### src/rtl/instr_rom.sv
// Fixed 64-word instruction memory for the fetch stage: combinational read
// plus a one-cycle registered copy with a valid flag for pipelined consumers.
module instr_rom #(
  parameter int unsigned N = 32
) (
  input  logic         clk,
  input  logic         reset,
  input  logic [5:0]   addr,
  output logic [N-1:0] q,
  output logic [N-1:0] q_r,
  output logic         q_r_valid
);

  localparam int unsigned DEPTH  = 64;
  localparam int unsigned WORD_W = 32;

  // Program image, index 0 first; entries 47..63 are empty
  localparam logic [WORD_W-1:0] ROM [DEPTH] = '{
    32'hf8000001, 32'hf8008002, 32'hf8000203, 32'h8b050083,
    32'hf8018003, 32'hcb050083, 32'hf8020003, 32'hcb0a03e4,
    32'hf8028004, 32'h8b040064, 32'hf8030004, 32'hcb030025,
    32'hf8038005, 32'h8a1f0145, 32'hf8040005, 32'h8a030145,
    32'hf8048005, 32'h8a140294, 32'hf8050014, 32'haa1f0166,
    32'hf8058006, 32'haa030166, 32'hf8060006, 32'hf840000c,
    32'h8b1f0187, 32'hf8068007, 32'hf807000c, 32'h8b0e01bf,
    32'hf807801f, 32'hb4000040, 32'hf8080015, 32'hf8088015,
    32'h8b0103e2, 32'hcb010042, 32'h8b0103f8, 32'hf8090018,
    32'h8b080000, 32'hb4ffff82, 32'hf809001e, 32'h8b1e03de,
    32'hcb1503f5, 32'h8b1403de, 32'hf85f83d9, 32'h8b1e03de,
    32'h8b1003de, 32'hf81f83d9, 32'hb400001f, 32'h00000000,
    32'h00000000, 32'h00000000, 32'h00000000, 32'h00000000,
    32'h00000000, 32'h00000000, 32'h00000000, 32'h00000000,
    32'h00000000, 32'h00000000, 32'h00000000, 32'h00000000,
    32'h00000000, 32'h00000000, 32'h00000000, 32'h00000000
  };

  // Zero-extend stored words into wider datapaths
  assign q = N'(ROM[addr]);

  always_ff @(posedge clk) begin
    if (reset) begin
      q_r       <= '0;
      q_r_valid <= 1'b0;
    end else begin
      q_r       <= q;
      q_r_valid <= 1'b1;
    end
  end

endmodule

### config.mk
export PLATFORM = ihp-sg13g2
export DESIGN_NAME = instr_rom
export DESIGN_NICKNAME = d
export VERILOG_FILES = /design/src/rtl/instr_rom.sv
export SDC_FILE = /design/constraint.sdc
export NUM_CORES = 1
export LEC_CHECK = 0
export BUFFER_PORTS_ARGS = -buffer_cell sg13g2_buf_4
export CAP_MARGIN = 15
export CORE_MARGIN = 22
export CORE_UTILIZATION = 30
export CTS_CLUSTER_DIAMETER = 100
export DETAILED_ROUTE_END_ITERATION = 10
export GPL_ROUTABILITY_DRIVEN = 0
export GPL_TIMING_DRIVEN = 0
export MAX_ROUTING_LAYER = Metal4
export PLACE_DENSITY_LB_ADDON = 0.1
export SYNTH_ARGS = -nofsm -noshare
export SYNTH_HDL_FRONTEND = slang
export SYNTH_SLANG_ARGS = --single-unit
export TNS_END_PERCENT = 20
### constraint.sdc
create_clock -name clk -period 3.13 [get_ports clk]
set_clock_uncertainty 0.15 [all_clocks]
set_input_delay 0.313 -clock clk [delete_from_list [all_inputs] [get_ports clk]]
set_output_delay 0.313 -clock clk [all_outputs]
set_load 0.005 [all_outputs]
## Yosys cells after proc, flatten, opt, wreduce, memory -nomap -nowiden

Memory sizes are Yosys's and may differ from the RTL's.
Cells that the tools add are included.

- Divide/modulo/power cells: 0
- Shift operators: 0
- Multipliers: 0
- $add $sub $neg: 0
- Reduce and logical (&&, ||, !) cells: 0
- Equal/unequal tests: 0
- Bitwise operators: 1
- Order comparisons: 1
- Multiplexer cells: 3

Operator list:

| kind | count |
|---|---|
| 32-bit two-way mux | 2 |
| 7-bit >= comparator (second input constant) | 1 |
| 6-bit NOT with 7-bit output | 1 |
| 1-bit two-way mux | 1 |

- Latch bits: 0
- Memory bits (writable): 0
- Input port bits: 8
- Word-level logic and storage cells: 8
- Bits in read-only memories: 2048
- Memories kept: 1
- Output and inout bits: 65
- Flip-flop bits (word level): 33

Memory list:

| name | depth | bits a word | read ports | clocked after memory_dff | write ports | line | RTL |
|---|---|---|---|---|---|---|---|
| (no name shown) | 64 | 32 | 1 | 0 | 0 | 38 | `assign q = N'(ROM[addr]);` |

## Depth between registers and ports, before layout

Gate-level depths: netlist of the first run.

- Depth in word-level cells: 4
- Depth in mapped cells: 7
- Depth with buffers taken out: 5

## Worst setup path after synthesis of the first run

OpenSTA, ideal clock, no wires.

- Path type: in2out
- Start: input addr[0]
- End: output q[0]
- Stages: 7
- Path slack: 1.712 ns
- Data arrival time: 0.955 ns
- Required time: 2.667 ns
- Buffers on the path: 2
- Cells stage by stage: buf_8 -> buf_4 -> nor2b_1 -> a22oi_1 -> nand3_1 -> a221oi_1 -> inv_1

- Word-level cells in the longest chain between the ends: 4

RTL lines:

| what | line | RTL |
|---|---|---|
| from (decl) | 8 | `input logic [5:0] addr,` |
| 6-bit NOT with 7-bit output (not written as such) | 38 |  |
| memory 64 x 32 bit | -- |  |
| 32-bit two-way mux (not written as such) (2 in series) | 38 |  |
| to (decl) | 9 | `output logic [N-1:0] q,` |

Every way passes these cells. The select of a mux whose other input is x is not followed.

## Worst setup path in the final report of the first run

- Start: input addr[1]
- End: output q[2]

The elaborated chain is that of the path after synthesis.

==> results of run 1 <==
-- how the worst min path moves through the flow --
stage / startpoint / end
after global routing: reset / q_r[26]$_SDFF_PP0_
after CTS: reset / q_r[26]$_SDFF_PP0_
after floorplan: reset / q_r[26]$_SDFF_PP0_
after detailed placement: reset / q_r[26]$_SDFF_PP0_
after global placement: reset / q_r[2]$_SDFF_PP0_
final: reset / q_r[26]$_SDFF_PP0_
-- where the power goes --
part | switching, mW | internal, mW
clock network | 0.0769 | 0.0602
registers | 0.00350 | 0.488
logic | 0.136 | 0.117
-- final cells by class --
class / count / area, um^2 / share of cell area [%]
Buffer: 44 / 517 / 8.70
Clock buffer: 5 / 72.6 / 1.22
Clock inverter: 1 / 5.44 / 0.0916
Inverter: 11 / 63.5 / 1.07
Multi-Input combinational cell: 266 / 2520 / 42.4
Sequential cell: 27 / 1320 / 22.3
Tie cell: 27 / 196 / 3.30
Timing Repair Buffer: 103 / 1250 / 21.0
-- cell families (layout without fill, tap and decap cells) --
family,Yosys count,in the layout
simple gates,157,157
compound gates,105,105
buf+inv,55,164
flops,27,27
xor+xnor,2,2
mux,2,2
other cells,1,27
-- layout by cell type (no fill, tap or decap), types with 2 or more instances in the layout --
master    count
buf_4        79
buf_1        52
o21ai_1      43
nand2_1      32
a21oi_1      29
nor2_1       29
dfrbpq_1     27
tiehi        27
and2_1       20
nand2b_1     16
buf_2        14
a22oi_1      14
nor2b_1      12
a221oi_1     11
nand3_1      11
inv_1        10
a21o_1        8
nor3_1        8
buf_8         6
or2_1         6
nor4_1        6
nand4_1       5
nand3b_1      3
nor2b_2       3
inv_2         2
or3_1         2
mux2_1        2
-- registers in the layout (all words and copies together) (netlist names) --
name	flops
q_r_valid	1
q_r	26
-- cells in the mapped netlist (all sizes together) (3+ instances only) --
library cell / number
o21ai: 43
nand3b: 3
nor4: 7
nor2b: 15
a21oi: 29
nand4: 5
nand2: 33
nand3: 11
nor3: 8
and2: 20
nor2: 30
or2: 6
a21o: 8
buf: 44
inv: 11
dfrbpq: 27
a22oi: 14
nand2b: 17
a221oi: 11
-- per-layer routing --
metal   routed length, um  GRT usage, %
Metal4               1960         0.967
Metal3               6660          11.5
Metal2               6380          17.9
Metal5                  0             -
-- worst max-delay path, delay by kind of cell --
kind / cells / cell delay (ps)
buf+inv: 8 / 1140
compound gates: 3 / 310
simple gates: 1 / 80
-- metrics by stage --
step	cell area, um^2	setup WS, ps	std cells
floorplan	4620	1710	375
global placement	5620	1330	444
detailed placement	5860	851	478
CTS	5940	848	484
global route	5940	709	484
finish	5940	824	484
==> metrics.md, run 1 <==
| Metric | Value |
|---|---|
| Core area | `14200 um^2` |
| Total setup buffers inserted after CTS | `0` |
| Number of hold buffers added after cts | `0` |
| Number of H-tree levels | `2` |
| Final TNS setup | `0 ps` |
| Critical path cell sequence | `buf_4 -> buf_4 -> buf_1 -> buf_4 -> buf_1 -> buf_2 -> buf_1 -> o21ai_1 -> a22oi_1 -> o21ai_1 -> nor2_1 -> buf_4` |
| Max_slew headroom | `88.6%` |
| Main flop type after synthesis | `dfrbpq_1` |
| Area share of the largest cell type after synthesis | `29.9%` |
| IO Pins | `73` |
| TritonRoute pass-1 iters | `5` |
| Cell Rows | `31` |
| Share of cells above drive strength 1 | `22.5%` |
| Multiplexer fraction of the synthesized cell area | `0.820%` |
| Count of warnings emitted by yosys | `1` |
| TritonCTS clock tree | `built` |
| Post-synthesis sequential area ratio | `29.9%` |
| Power Density | `148 nW/um^2` |
| Sinks on Clock Net | `27` |
| Slew Viols, Final | `0` |
| Fin Hold WS | `120 ps` |
| Synthesis-to-finish area growth | `34.2%` |
| Outcome | `finished clean` |
| Antenna Diode Count | `0` |
| Remaining routing DRC violations | `0` |
| Fill cells | `918` |
| Setup violation total in the final timing report | `0` |
| Worst Path Class, Setup | `in2out` |
| Number of nets in the layout | `493` |
| Global-route wire length before repair | `22.1 mm` |
| Quantity of gates resized following cts | `0` |
| Cell Area, Synth | `4430 um^2` |
| Crit path to | `q[2]` |
| Endpoint required time on the critical path | `2670 ps` |
| GRT Overall Usage | `10.2%` |
| Global-route congestion overflow total | `0` |
| Syn Area/Cell | `12.7 um^2` |
| Port Buffer Count | `69` |
| Initial antenna violation count | `0` |
| Longest individual stage delay on the worst path | `210 ps` |
| Number of global-route vias before repair | `3103` |
| Vias after detailed routing | `3121` |
| Post-Synthesis Cells | `349` |
| Final critical delay including setup and external delays | `2310 ps` |
| Transition at the pin with the smallest max-transition slack | `285 ps` |
| Width of the die | `165 um` |
| Most used cell along the critical path | `buf_4` |
| Count of max-cap constraint violations | `0` |
| Via density per instance | `6.45` |
| Number of DRC violations after detailed-routing iteration 0 | `359` |
| Final standard cell utilization of the core | `41.9%` |
| Worst min path class | `in2reg` |
| Vertical extent of the die | `165 um` |
| Endpoints failing hold | `0` |
| Worst-path fanout max | `8` |
| Routed len/inst | `31.0 um` |
| Unrepaired setup endpoints after global routing | `no` |
| Root buffer cell | `buf_4` |
| Leakage power | `551 nW` |
| Launch point of the critical path | `addr[1]` |
| # Taps | `0` |
| Min-Delay Path Depth | `2` |
| Slowest cell on the critical path | `buf_1` |
| Worst-case clock buffer depth | `2` |
| Pin count of the biggest net entering global routing | `9` |
| Worst supply voltage drop on vdd | `1.65 mV` |
| Initial Util | `31.2%` |
| Compound-Gate Fraction of Synth Area | `24.1%` |
| Simple-gate area share of the yosys netlist | `31.3%` |
| Total wire length | `15.0 mm` |
| Post-route total power | `882 uW` |
| Cell variety after synth | `34` |
| Portion of the clock cycle consumed by the worst path in the final layout | `73.7%` |
| Critical Path AT | `1840 ps` |
| Area share of xor/xnor cells in the synthesized design | `0.656%` |
| Critical Path Sink Type | `primary output` |
| Dominant combinational cell family by area after synthesis | `simple AND/OR/NAND/NOR gates` |
| TritonCTS Buffers | `5` |
| Highest Clock Rate | `0.434 GHz` |
| DRT antenna net count | `0` |
| Register bit total from synthesis | `27` |
| Cell types occupying the most area after synthesis | `dfrbpq_1, o21ai_1, a21oi_1` |
| Clock slew at the register clock pins of the worst setup and hold paths | `50 ps` |
| Die footprint | `27400 um^2` |
| Number of max-fanout violations in the final report | `0` |
| Yosys top cell by area | `dfrbpq_1` |
| DP Wirelength | `12.4 mm` |
| CP Launch Type | `primary input` |
Note: power is estimated with default switching activity, not from simulation.
==> run 2: changes to the inputs <==
==> constraint.sdc (replaced) <==
create_clock -name clk -period 1.9 [get_ports clk]
set_clock_uncertainty 0.15 [all_clocks]
set_input_delay 0.19 -clock clk [delete_from_list [all_inputs] [get_ports clk]]
set_output_delay 0.19 -clock clk [all_outputs]
set_load 0.005 [all_outputs]
==> run 2 against run 1 <==
Against the previous run:
- core utilization increased by 0.20 points
- cell count up 0.21%
- critical path depth fell by 3
- clock power increased by 65%
- setup slack got worse by 740 ps
- sequential power rose by 65%
- hold slack better by 49 ps
- via count down 0.51%
- combinational power increased by 66%
- die area unchanged
- routed wire length decreased by 0.27%
- critical path type unchanged
==> metrics.md, run 2 (synthesis gave the netlist of run 1 again) <==
| Metric | Value |
|---|---|
| Outcome | `finished clean (unchanged)` |
| Worst-case setup margin in the final layout | `80.1 ps (was 824 ps)` |
| Endpoints failing hold | `0 (unchanged)` |
| Setup violation total in the final timing report | `0 (unchanged)` |
| Part of the power in the clock network | `15.6% (about the same)` |
| Number of H-tree levels | `2 (unchanged)` |
| Most used cells in the layout excluding fill and tap cells | `buf_4, buf_1, o21ai_1 (unchanged)` |
| Longest individual stage delay on the worst path | `210 ps (about the same)` |
| Net switching power | `360 uW (was 217 uW)` |
| Number of DRC violations after detailed-routing iteration 0 | `374 (was 359)` |
| Most common library cell in the layout ignoring fill and taps | `buf_4 (unchanged)` |
| Width of the die | `165 um (unchanged)` |
| Fin Hold WS | `169 ps (was 120 ps)` |
| Initial antenna violation count | `0 (unchanged)` |
| Metal3 layer wire length in the routed design | `6.66 mm (about the same)` |
| Number of nets in the layout | `494 (was 493)` |
| Critical Path AT | `1480 ps (was 1840 ps)` |
| Power Density | `244 nW/um^2 (was 148 nW/um^2)` |
| Vias after detailed routing | `3105 (was 3121)` |
| Largest register FFs | `26 (unchanged)` |
| Proportion of power drawn by flip-flops and latches | `55.5% (was 55.7%)` |
| Transition at the pin with the smallest max-transition slack | `298 ps (was 285 ps)` |
| CP Launch Type | `primary input (unchanged)` |
| TritonCTS Buffers | `5 (unchanged)` |
| Die footprint | `27400 um^2 (unchanged)` |
| Switching share of power | `24.7% (was 24.6%)` |
| Leakage power | `550 nW (was 551 nW)` |
| Root buffer cell | `buf_4 (unchanged)` |
| Setup WS pre-CTS | `-133 ps (was 851 ps)` |
| Initial Util | `31.2% (unchanged)` |
| TritonRoute pass-1 iters | `5 (unchanged)` |
| Core area | `14200 um^2 (unchanged)` |
| Wire length on Metal2 | `6.40 mm (was 6.38 mm)` |
| Critical Path Sink Type | `primary output (unchanged)` |
| Fill cells | `917 (was 918)` |
| Register with the highest flop count | `q_r (unchanged)` |
| Internal power | `1.10 mW (was 665 uW)` |
| Port Buffer Count | `69 (unchanged)` |
| Endpoint required time on the critical path | `1560 ps (was 2670 ps)` |
| Cell Rows | `31 (unchanged)` |
| Critical path cell sequence | `buf_4 -> buf_8 -> buf_1 -> buf_2 -> buf_1 -> a221oi_1 -> a21o_1 -> o21ai_1 -> buf_4 (was buf_4 -> buf_4 -> buf_1 -> buf_4 -> buf_1 -> buf_2 -> buf_1 -> o21ai_1 -> a22oi_1 -> o21ai_1 -> nor2_1 -> buf_4)` |
| Number of global-route vias before repair | `3109 (was 3103)` |
| Clock slew at the register clock pins of the worst setup and hold paths | `50 ps (about the same)` |
| Vertical extent of the die | `165 um (unchanged)` |
| # Taps | `0 (unchanged)` |
| Count of max-cap constraint violations | `0 (unchanged)` |
| Total setup buffers inserted after CTS | `0 (unchanged)` |
| Unrepaired setup endpoints after global routing | `no (unchanged)` |
| Pin count of the biggest net entering global routing | `9 (unchanged)` |
| Remaining routing DRC violations | `0 (unchanged)` |
| Slowest cell on the critical path | `buf_1 (unchanged)` |
| Combinational fraction of design power | `28.8% (was 28.7%)` |
| DRT antenna net count | `0 (unchanged)` |
| Share of cells above drive strength 1 | `23.3% (was 22.5%)` |
| Highest Clock Rate | `0.549 GHz` |
| GRT Overall Usage | `10.2% (about the same)` |
| Worst supply voltage drop on vdd | `2.72 mV (was 1.65 mV)` |
| Worst-path fanout max | `8 (unchanged)` |
| Sinks on Clock Net | `27 (unchanged)` |
| Worst Path Class, Setup | `in2out (unchanged)` |
| IO Pins | `73 (unchanged)` |
| Worst min path class | `in2reg (unchanged)` |
| Global-route wire length before repair | `22.1 mm (about the same)` |
| Number of max-fanout violations in the final report | `0 (unchanged)` |
| Largest regs | `q_r: 26 flops, q_r_valid: 1 flops (unchanged)` |
| Final critical delay including setup and external delays | `1820 ps` |
| Worst-case clock buffer depth | `2 (unchanged)` |
| Via density per instance | `6.40 (was 6.45)` |
| Max_slew headroom | `88.1% (was 88.6%)` |
| Total wire length | `15.0 mm (about the same)` |
| Synthesis-to-finish area growth | `34.9% (was 34.2%)` |
| DP Wirelength | `12.4 mm (unchanged)` |
| Portion of the clock cycle consumed by the worst path in the final layout | `95.8%` |
| TritonCTS clock tree | `built (unchanged)` |
| Routed len/inst | `30.8 um (was 31.0 um)` |
| Slew Viols, Final | `0 (unchanged)` |
| Highest routing layer actually used | `Metal4 (unchanged)` |
| Sum of Metal4 wire segment lengths after detailed routing | `1.90 mm (was 1.96 mm)` |
| Global-route congestion overflow total | `0 (unchanged)` |
| Antenna Diode Count | `0 (unchanged)` |
## run 2: cell types whose count changed in the layout (fill, tap and decap cells not counted), sizes merged
cell / previous run / this run
dlygate4sd3: 0 / 1
## run 2: timing repair
| action | 4_1_cts | 5_1_grt |
|---|---|---|
| setup endpoints to repair | 6 | 8 |
| hold buffers | 1 | 0 |
| pin swaps | 0 | 1 |
| endpoints found under the hold margin | 3 | 0 |
| resized for setup | 2 | 3 |
## run 2: final cells by class
class | instances | area, um^2 | share of cell area [%]
sequential | 27 | 1320 | 22.2
buffer | 44 | 517 | 8.66
inverter | 11 | 63.5 | 1.06
clock buffer | 5 | 72.6 | 1.22
multi-input combinational | 266 | 2520 | 42.1
tie | 27 | 196 | 3.28
timing repair buffer | 104 | 1280 | 21.4
clock inverter | 1 | 5.44 | 0.0912
## run 2: metrics by stage
stage	cell area (um^2)	utilization, %	TNS (ps)	total power, mW	cells
after floorplan	4620	-	0	1.03	375
after global placement	5620	39.6	0	1.22	444
after detailed placement	5860	41.4	-416	1.23	478
after CTS	5960	42.1	0	1.47	485
after global routing	5970	42.1	0	1.53	485
final	5970	42.1	0	1.46	485
## run 2: power groups by stage
stage	clock, mW	sequential (mW)	combinational (mW)
3_5_place_dp	0	0.821	0.412
6_report	0.228	0.810	0.420
3_3_place_gp	0	0.820	0.396
5_1_grt	0.268	0.809	0.454
2_1_floorplan	0	0.821	0.212
4_1_cts	0.245	0.809	0.415
## run 2: critical path, delay by kind of cell
kind,cells,cell delay [ps]
AO/OA/AOI/OAI,3,440
buffers and inverters,6,840
## run 2: routing by layer
metal   GRT usage (%)  vias up
Metal1              -     1460
Metal2           17.9     1400
Metal3           11.5      245
Metal4          0.967        0
Metal5              -        -
## run 2: final timing paths
path	start	end	slack, ps	cells past startpoint
setup / recovery	addr[2]	q[1]	80	9
hold / removal	addr[3]	q_r[26]$_SDFF_PP0_	170	5
==> run 3: changes to the inputs <==
--- a/config.mk
+++ b/config.mk
@@ -7,6 +7,8 @@
 export LEC_CHECK = 0
 export BUFFER_PORTS_ARGS = -buffer_cell sg13g2_buf_4
 export CAP_MARGIN = 15
+export CELL_PAD_IN_SITES_DETAIL_PLACEMENT = 0
+export CELL_PAD_IN_SITES_GLOBAL_PLACEMENT = 1
 export CORE_MARGIN = 22
 export CORE_UTILIZATION = 30
 export CTS_CLUSTER_DIAMETER = 100
==> run 3 against run 2 <==
Against the previous run:
- sequential power barely moved
- count of clock-buffer cells in the layout unchanged
- clock power down 2%
- largest cell class unchanged
- critical path type unchanged
==> metrics.md, run 3 (synthesis gave the netlist of run 1 again) <==
| Metric | Value |
|---|---|
| Transition at the pin with the smallest max-transition slack | `318 ps (was 298 ps)` |
| Synthesis-to-finish area growth | `35.4% (was 34.9%)` |
| Cell count after placement | `478 (unchanged)` |
| Launch point of the critical path | `addr[2] (unchanged)` |
| Final critical delay including setup and external delays | `1830 ps (was 1820 ps)` |
| Worst supply voltage drop on vdd | `4.69 mV (was 2.72 mV)` |
| Pin count of the biggest net entering global routing | `9 (unchanged)` |
| Endpoints failing hold | `0 (unchanged)` |
| Metal2 track utilization from global routing | `17.7% (was 17.9%)` |
| Critical Path Sink Type | `primary output (unchanged)` |
| Most common library cell in the layout ignoring fill and taps | `buf_4 (unchanged)` |
| Standard cell area after detailed placement | `5860 um^2 (unchanged)` |
| Part of the power in the clock network | `15.3% (was 15.6%)` |
| Cell Rows | `31 (unchanged)` |
| Number of H-tree levels | `2 (unchanged)` |
| Start point of the worst min-delay path | `addr[3] (unchanged)` |
| Net switching power | `360 uW (about the same)` |
| Global-route wire length before repair | `23.0 mm (was 22.1 mm)` |
| TritonCTS clock tree | `built (unchanged)` |
| Setup violation total in the final timing report | `0 (unchanged)` |
| Critical Path AT | `1490 ps (was 1480 ps)` |
| Worst min path class | `in2reg (unchanged)` |
| GR peak layer | `Metal2 (unchanged)` |
| Routed len/inst | `32.0 um (was 30.8 um)` |
| Unrepaired setup endpoints after global routing | `no (unchanged)` |
| Count of max-cap constraint violations | `0 (unchanged)` |
| TritonRoute pass-1 iters | `5 (unchanged)` |
| Share of cells above drive strength 1 | `23.8% (was 23.3%)` |
| Die footprint | `27400 um^2 (unchanged)` |
| Worst-path fanout max | `8 (unchanged)` |
| Remaining routing DRC violations | `0 (unchanged)` |
| Via density per instance | `6.43 (was 6.40)` |
| TritonCTS Buffers | `5 (unchanged)` |
| Antenna Diode Count | `0 (unchanged)` |
| GRT Overall Usage | `10.7% (was 10.2%)` |
| Root buffer cell | `buf_4 (unchanged)` |
| Number of nets in the layout | `496 (was 494)` |
| Metal3 layer wire length in the routed design | `7.21 mm (was 6.66 mm)` |
| Proportion of power drawn by flip-flops and latches | `55.5% (about the same)` |
| # Taps | `0 (unchanged)` |
| Internal power | `1.10 mW (about the same)` |
| Largest register FFs | `26 (unchanged)` |
| Max_slew headroom | `87.3% (was 88.1%)` |
| Largest regs | `q_r: 26 flops, q_r_valid: 1 flops (unchanged)` |
| Core area | `14200 um^2 (unchanged)` |
| Global-route track usage on Metal3 | `12.5% (was 11.5%)` |
| Number of DRC violations after detailed-routing iteration 0 | `346 (was 374)` |
| Portion of the clock cycle consumed by the worst path in the final layout | `96.4% (was 95.8%)` |
| Vertical extent of the die | `165 um (unchanged)` |
| Global-route congestion overflow total | `0 (unchanged)` |
| Power Density | `244 nW/um^2 (about the same)` |
| Width of the die | `165 um (unchanged)` |
| CP Launch Type | `primary input (unchanged)` |
| Area used by sequential logic in the layout | `1320 um^2 (unchanged)` |
| Outcome | `finished clean (unchanged)` |
| DRT antenna net count | `0 (unchanged)` |
| Total wire length | `15.6 mm (was 15.0 mm)` |
| Most used cells in the layout excluding fill and tap cells | `buf_4, buf_1, o21ai_1 (unchanged)` |
| Number of max-fanout violations in the final report | `0 (unchanged)` |
| Area used by multi-input combinational logic | `2520 um^2 (about the same)` |
| Endpoint required time on the critical path | `1560 ps (about the same)` |
| Initial Util | `31.2% (unchanged)` |
| Leakage power | `541 nW (was 550 nW)` |
| Worst-case clock buffer depth | `2 (unchanged)` |
| Post-route cell area | `5990 um^2 (was 5970 um^2)` |
| Wire length on Metal2 | `6.34 mm (was 6.40 mm)` |
| Highest Clock Rate | `0.546 GHz (was 0.549 GHz)` |
| Worst Path Class, Setup | `in2out (unchanged)` |
| Initial antenna violation count | `0 (unchanged)` |
| GR Util Metal4 | `1.44% (was 0.967%)` |
| Number of global-route vias before repair | `3204 (was 3109)` |
| Post-Layout Cell Count | `487 (was 485)` |
| Clock slew at the register clock pins of the worst setup and hold paths | `50 ps (about the same)` |
| Sum of Metal4 wire segment lengths after detailed routing | `2.06 mm (was 1.90 mm)` |
| Sinks on Clock Net | `27 (unchanged)` |
| Switching share of power | `24.6% (was 24.7%)` |
| IO Pins | `73 (unchanged)` |
| Combinational fraction of design power | `29.2% (was 28.8%)` |
| Register with the highest flop count | `q_r (unchanged)` |
| Port Buffer Count | `69 (unchanged)` |
| Slew Viols, Final | `0 (unchanged)` |
| Fill cells | `950 (was 917)` |
| Vias after detailed routing | `3132 (was 3105)` |
| DP Wirelength | `12.8 mm (was 12.4 mm)` |
==> run 3: changes by cell type in the layout (fill, tap and decap cells not counted), sizes merged <==
| cell | change |
|---|---|
| buf | +2 |
==> run 3: metal layers <==
layer / up-vias / part of all wire [%]
Metal1: 1463 / -
Metal2: 1414 / 41
Metal3: 255 / 46
Metal4: 0 / 13
Metal5: - / 0
==> run 3: timing repair <==
| item | 4_1_cts | 5_1_grt |
|---|---|---|
| setup buffers | 1 | 1 |
| pin swaps | 1 | 2 |
| hold buffers | 1 | 0 |
| gates resized for setup | 2 | 6 |
| endpoints found under the hold margin | 3 | 0 |
| endpoints found under the setup margin | 7 | 9 |
==> run 3: stage by stage <==
stage	power (mW)	util (%)	TNS (ps)	worst slack, ps	hold WS, ps
floorplan	1.03	-	0	728	98.7
global placement	1.22	39.6	0	316	208
detailed placement	1.24	41.4	-798	-194	208
CTS	1.47	42.1	0	2.70	172
global route	1.53	42.3	0	5.51	190
finish	1.46	42.3	0	68.6	185
==> run 3: power groups by stage <==
stage | sequential, mW | clock (mW) | combinational (mW)
finish | 0.810 | 0.224 | 0.426
global route | 0.810 | 0.265 | 0.460
CTS | 0.809 | 0.242 | 0.421
detailed placement | 0.821 | 0 | 0.417
global placement | 0.820 | 0 | 0.401
floorplan | 0.821 | 0 | 0.212
==> run 3: path summary, 6_finish.rpt <==
| kind | to | cells after the start | slack [ps] |
|---|---|---|---|
| setup / recovery | q[28] | 9 | 70 |
| hold / removal | q_r[9]$_SDFF_PP0_ | 4 | 180 |
==> run 3: cell type report <==
| cell class | count | share of cell area [%] |
|---|---|---|
| Multi-Input combinational cell | 266 | 42.1 |
| Sequential cell | 27 | 22.1 |
| Timing Repair Buffer | 106 | 21.6 |
| Buffer | 44 | 8.63 |
| Tie cell | 27 | 3.27 |
| Clock buffer | 5 | 1.21 |
| Inverter | 11 | 1.06 |
| Clock inverter | 1 | 0.0908 |
==> run 3: worst max-delay path: stages <==
cell and delay [ps]:
buf_4 70, buf_2 90, buf_1 200, buf_1 160, buf_1 230, a21oi_1 150, o21ai_1 170, a22oi_1 120
buf_4 100
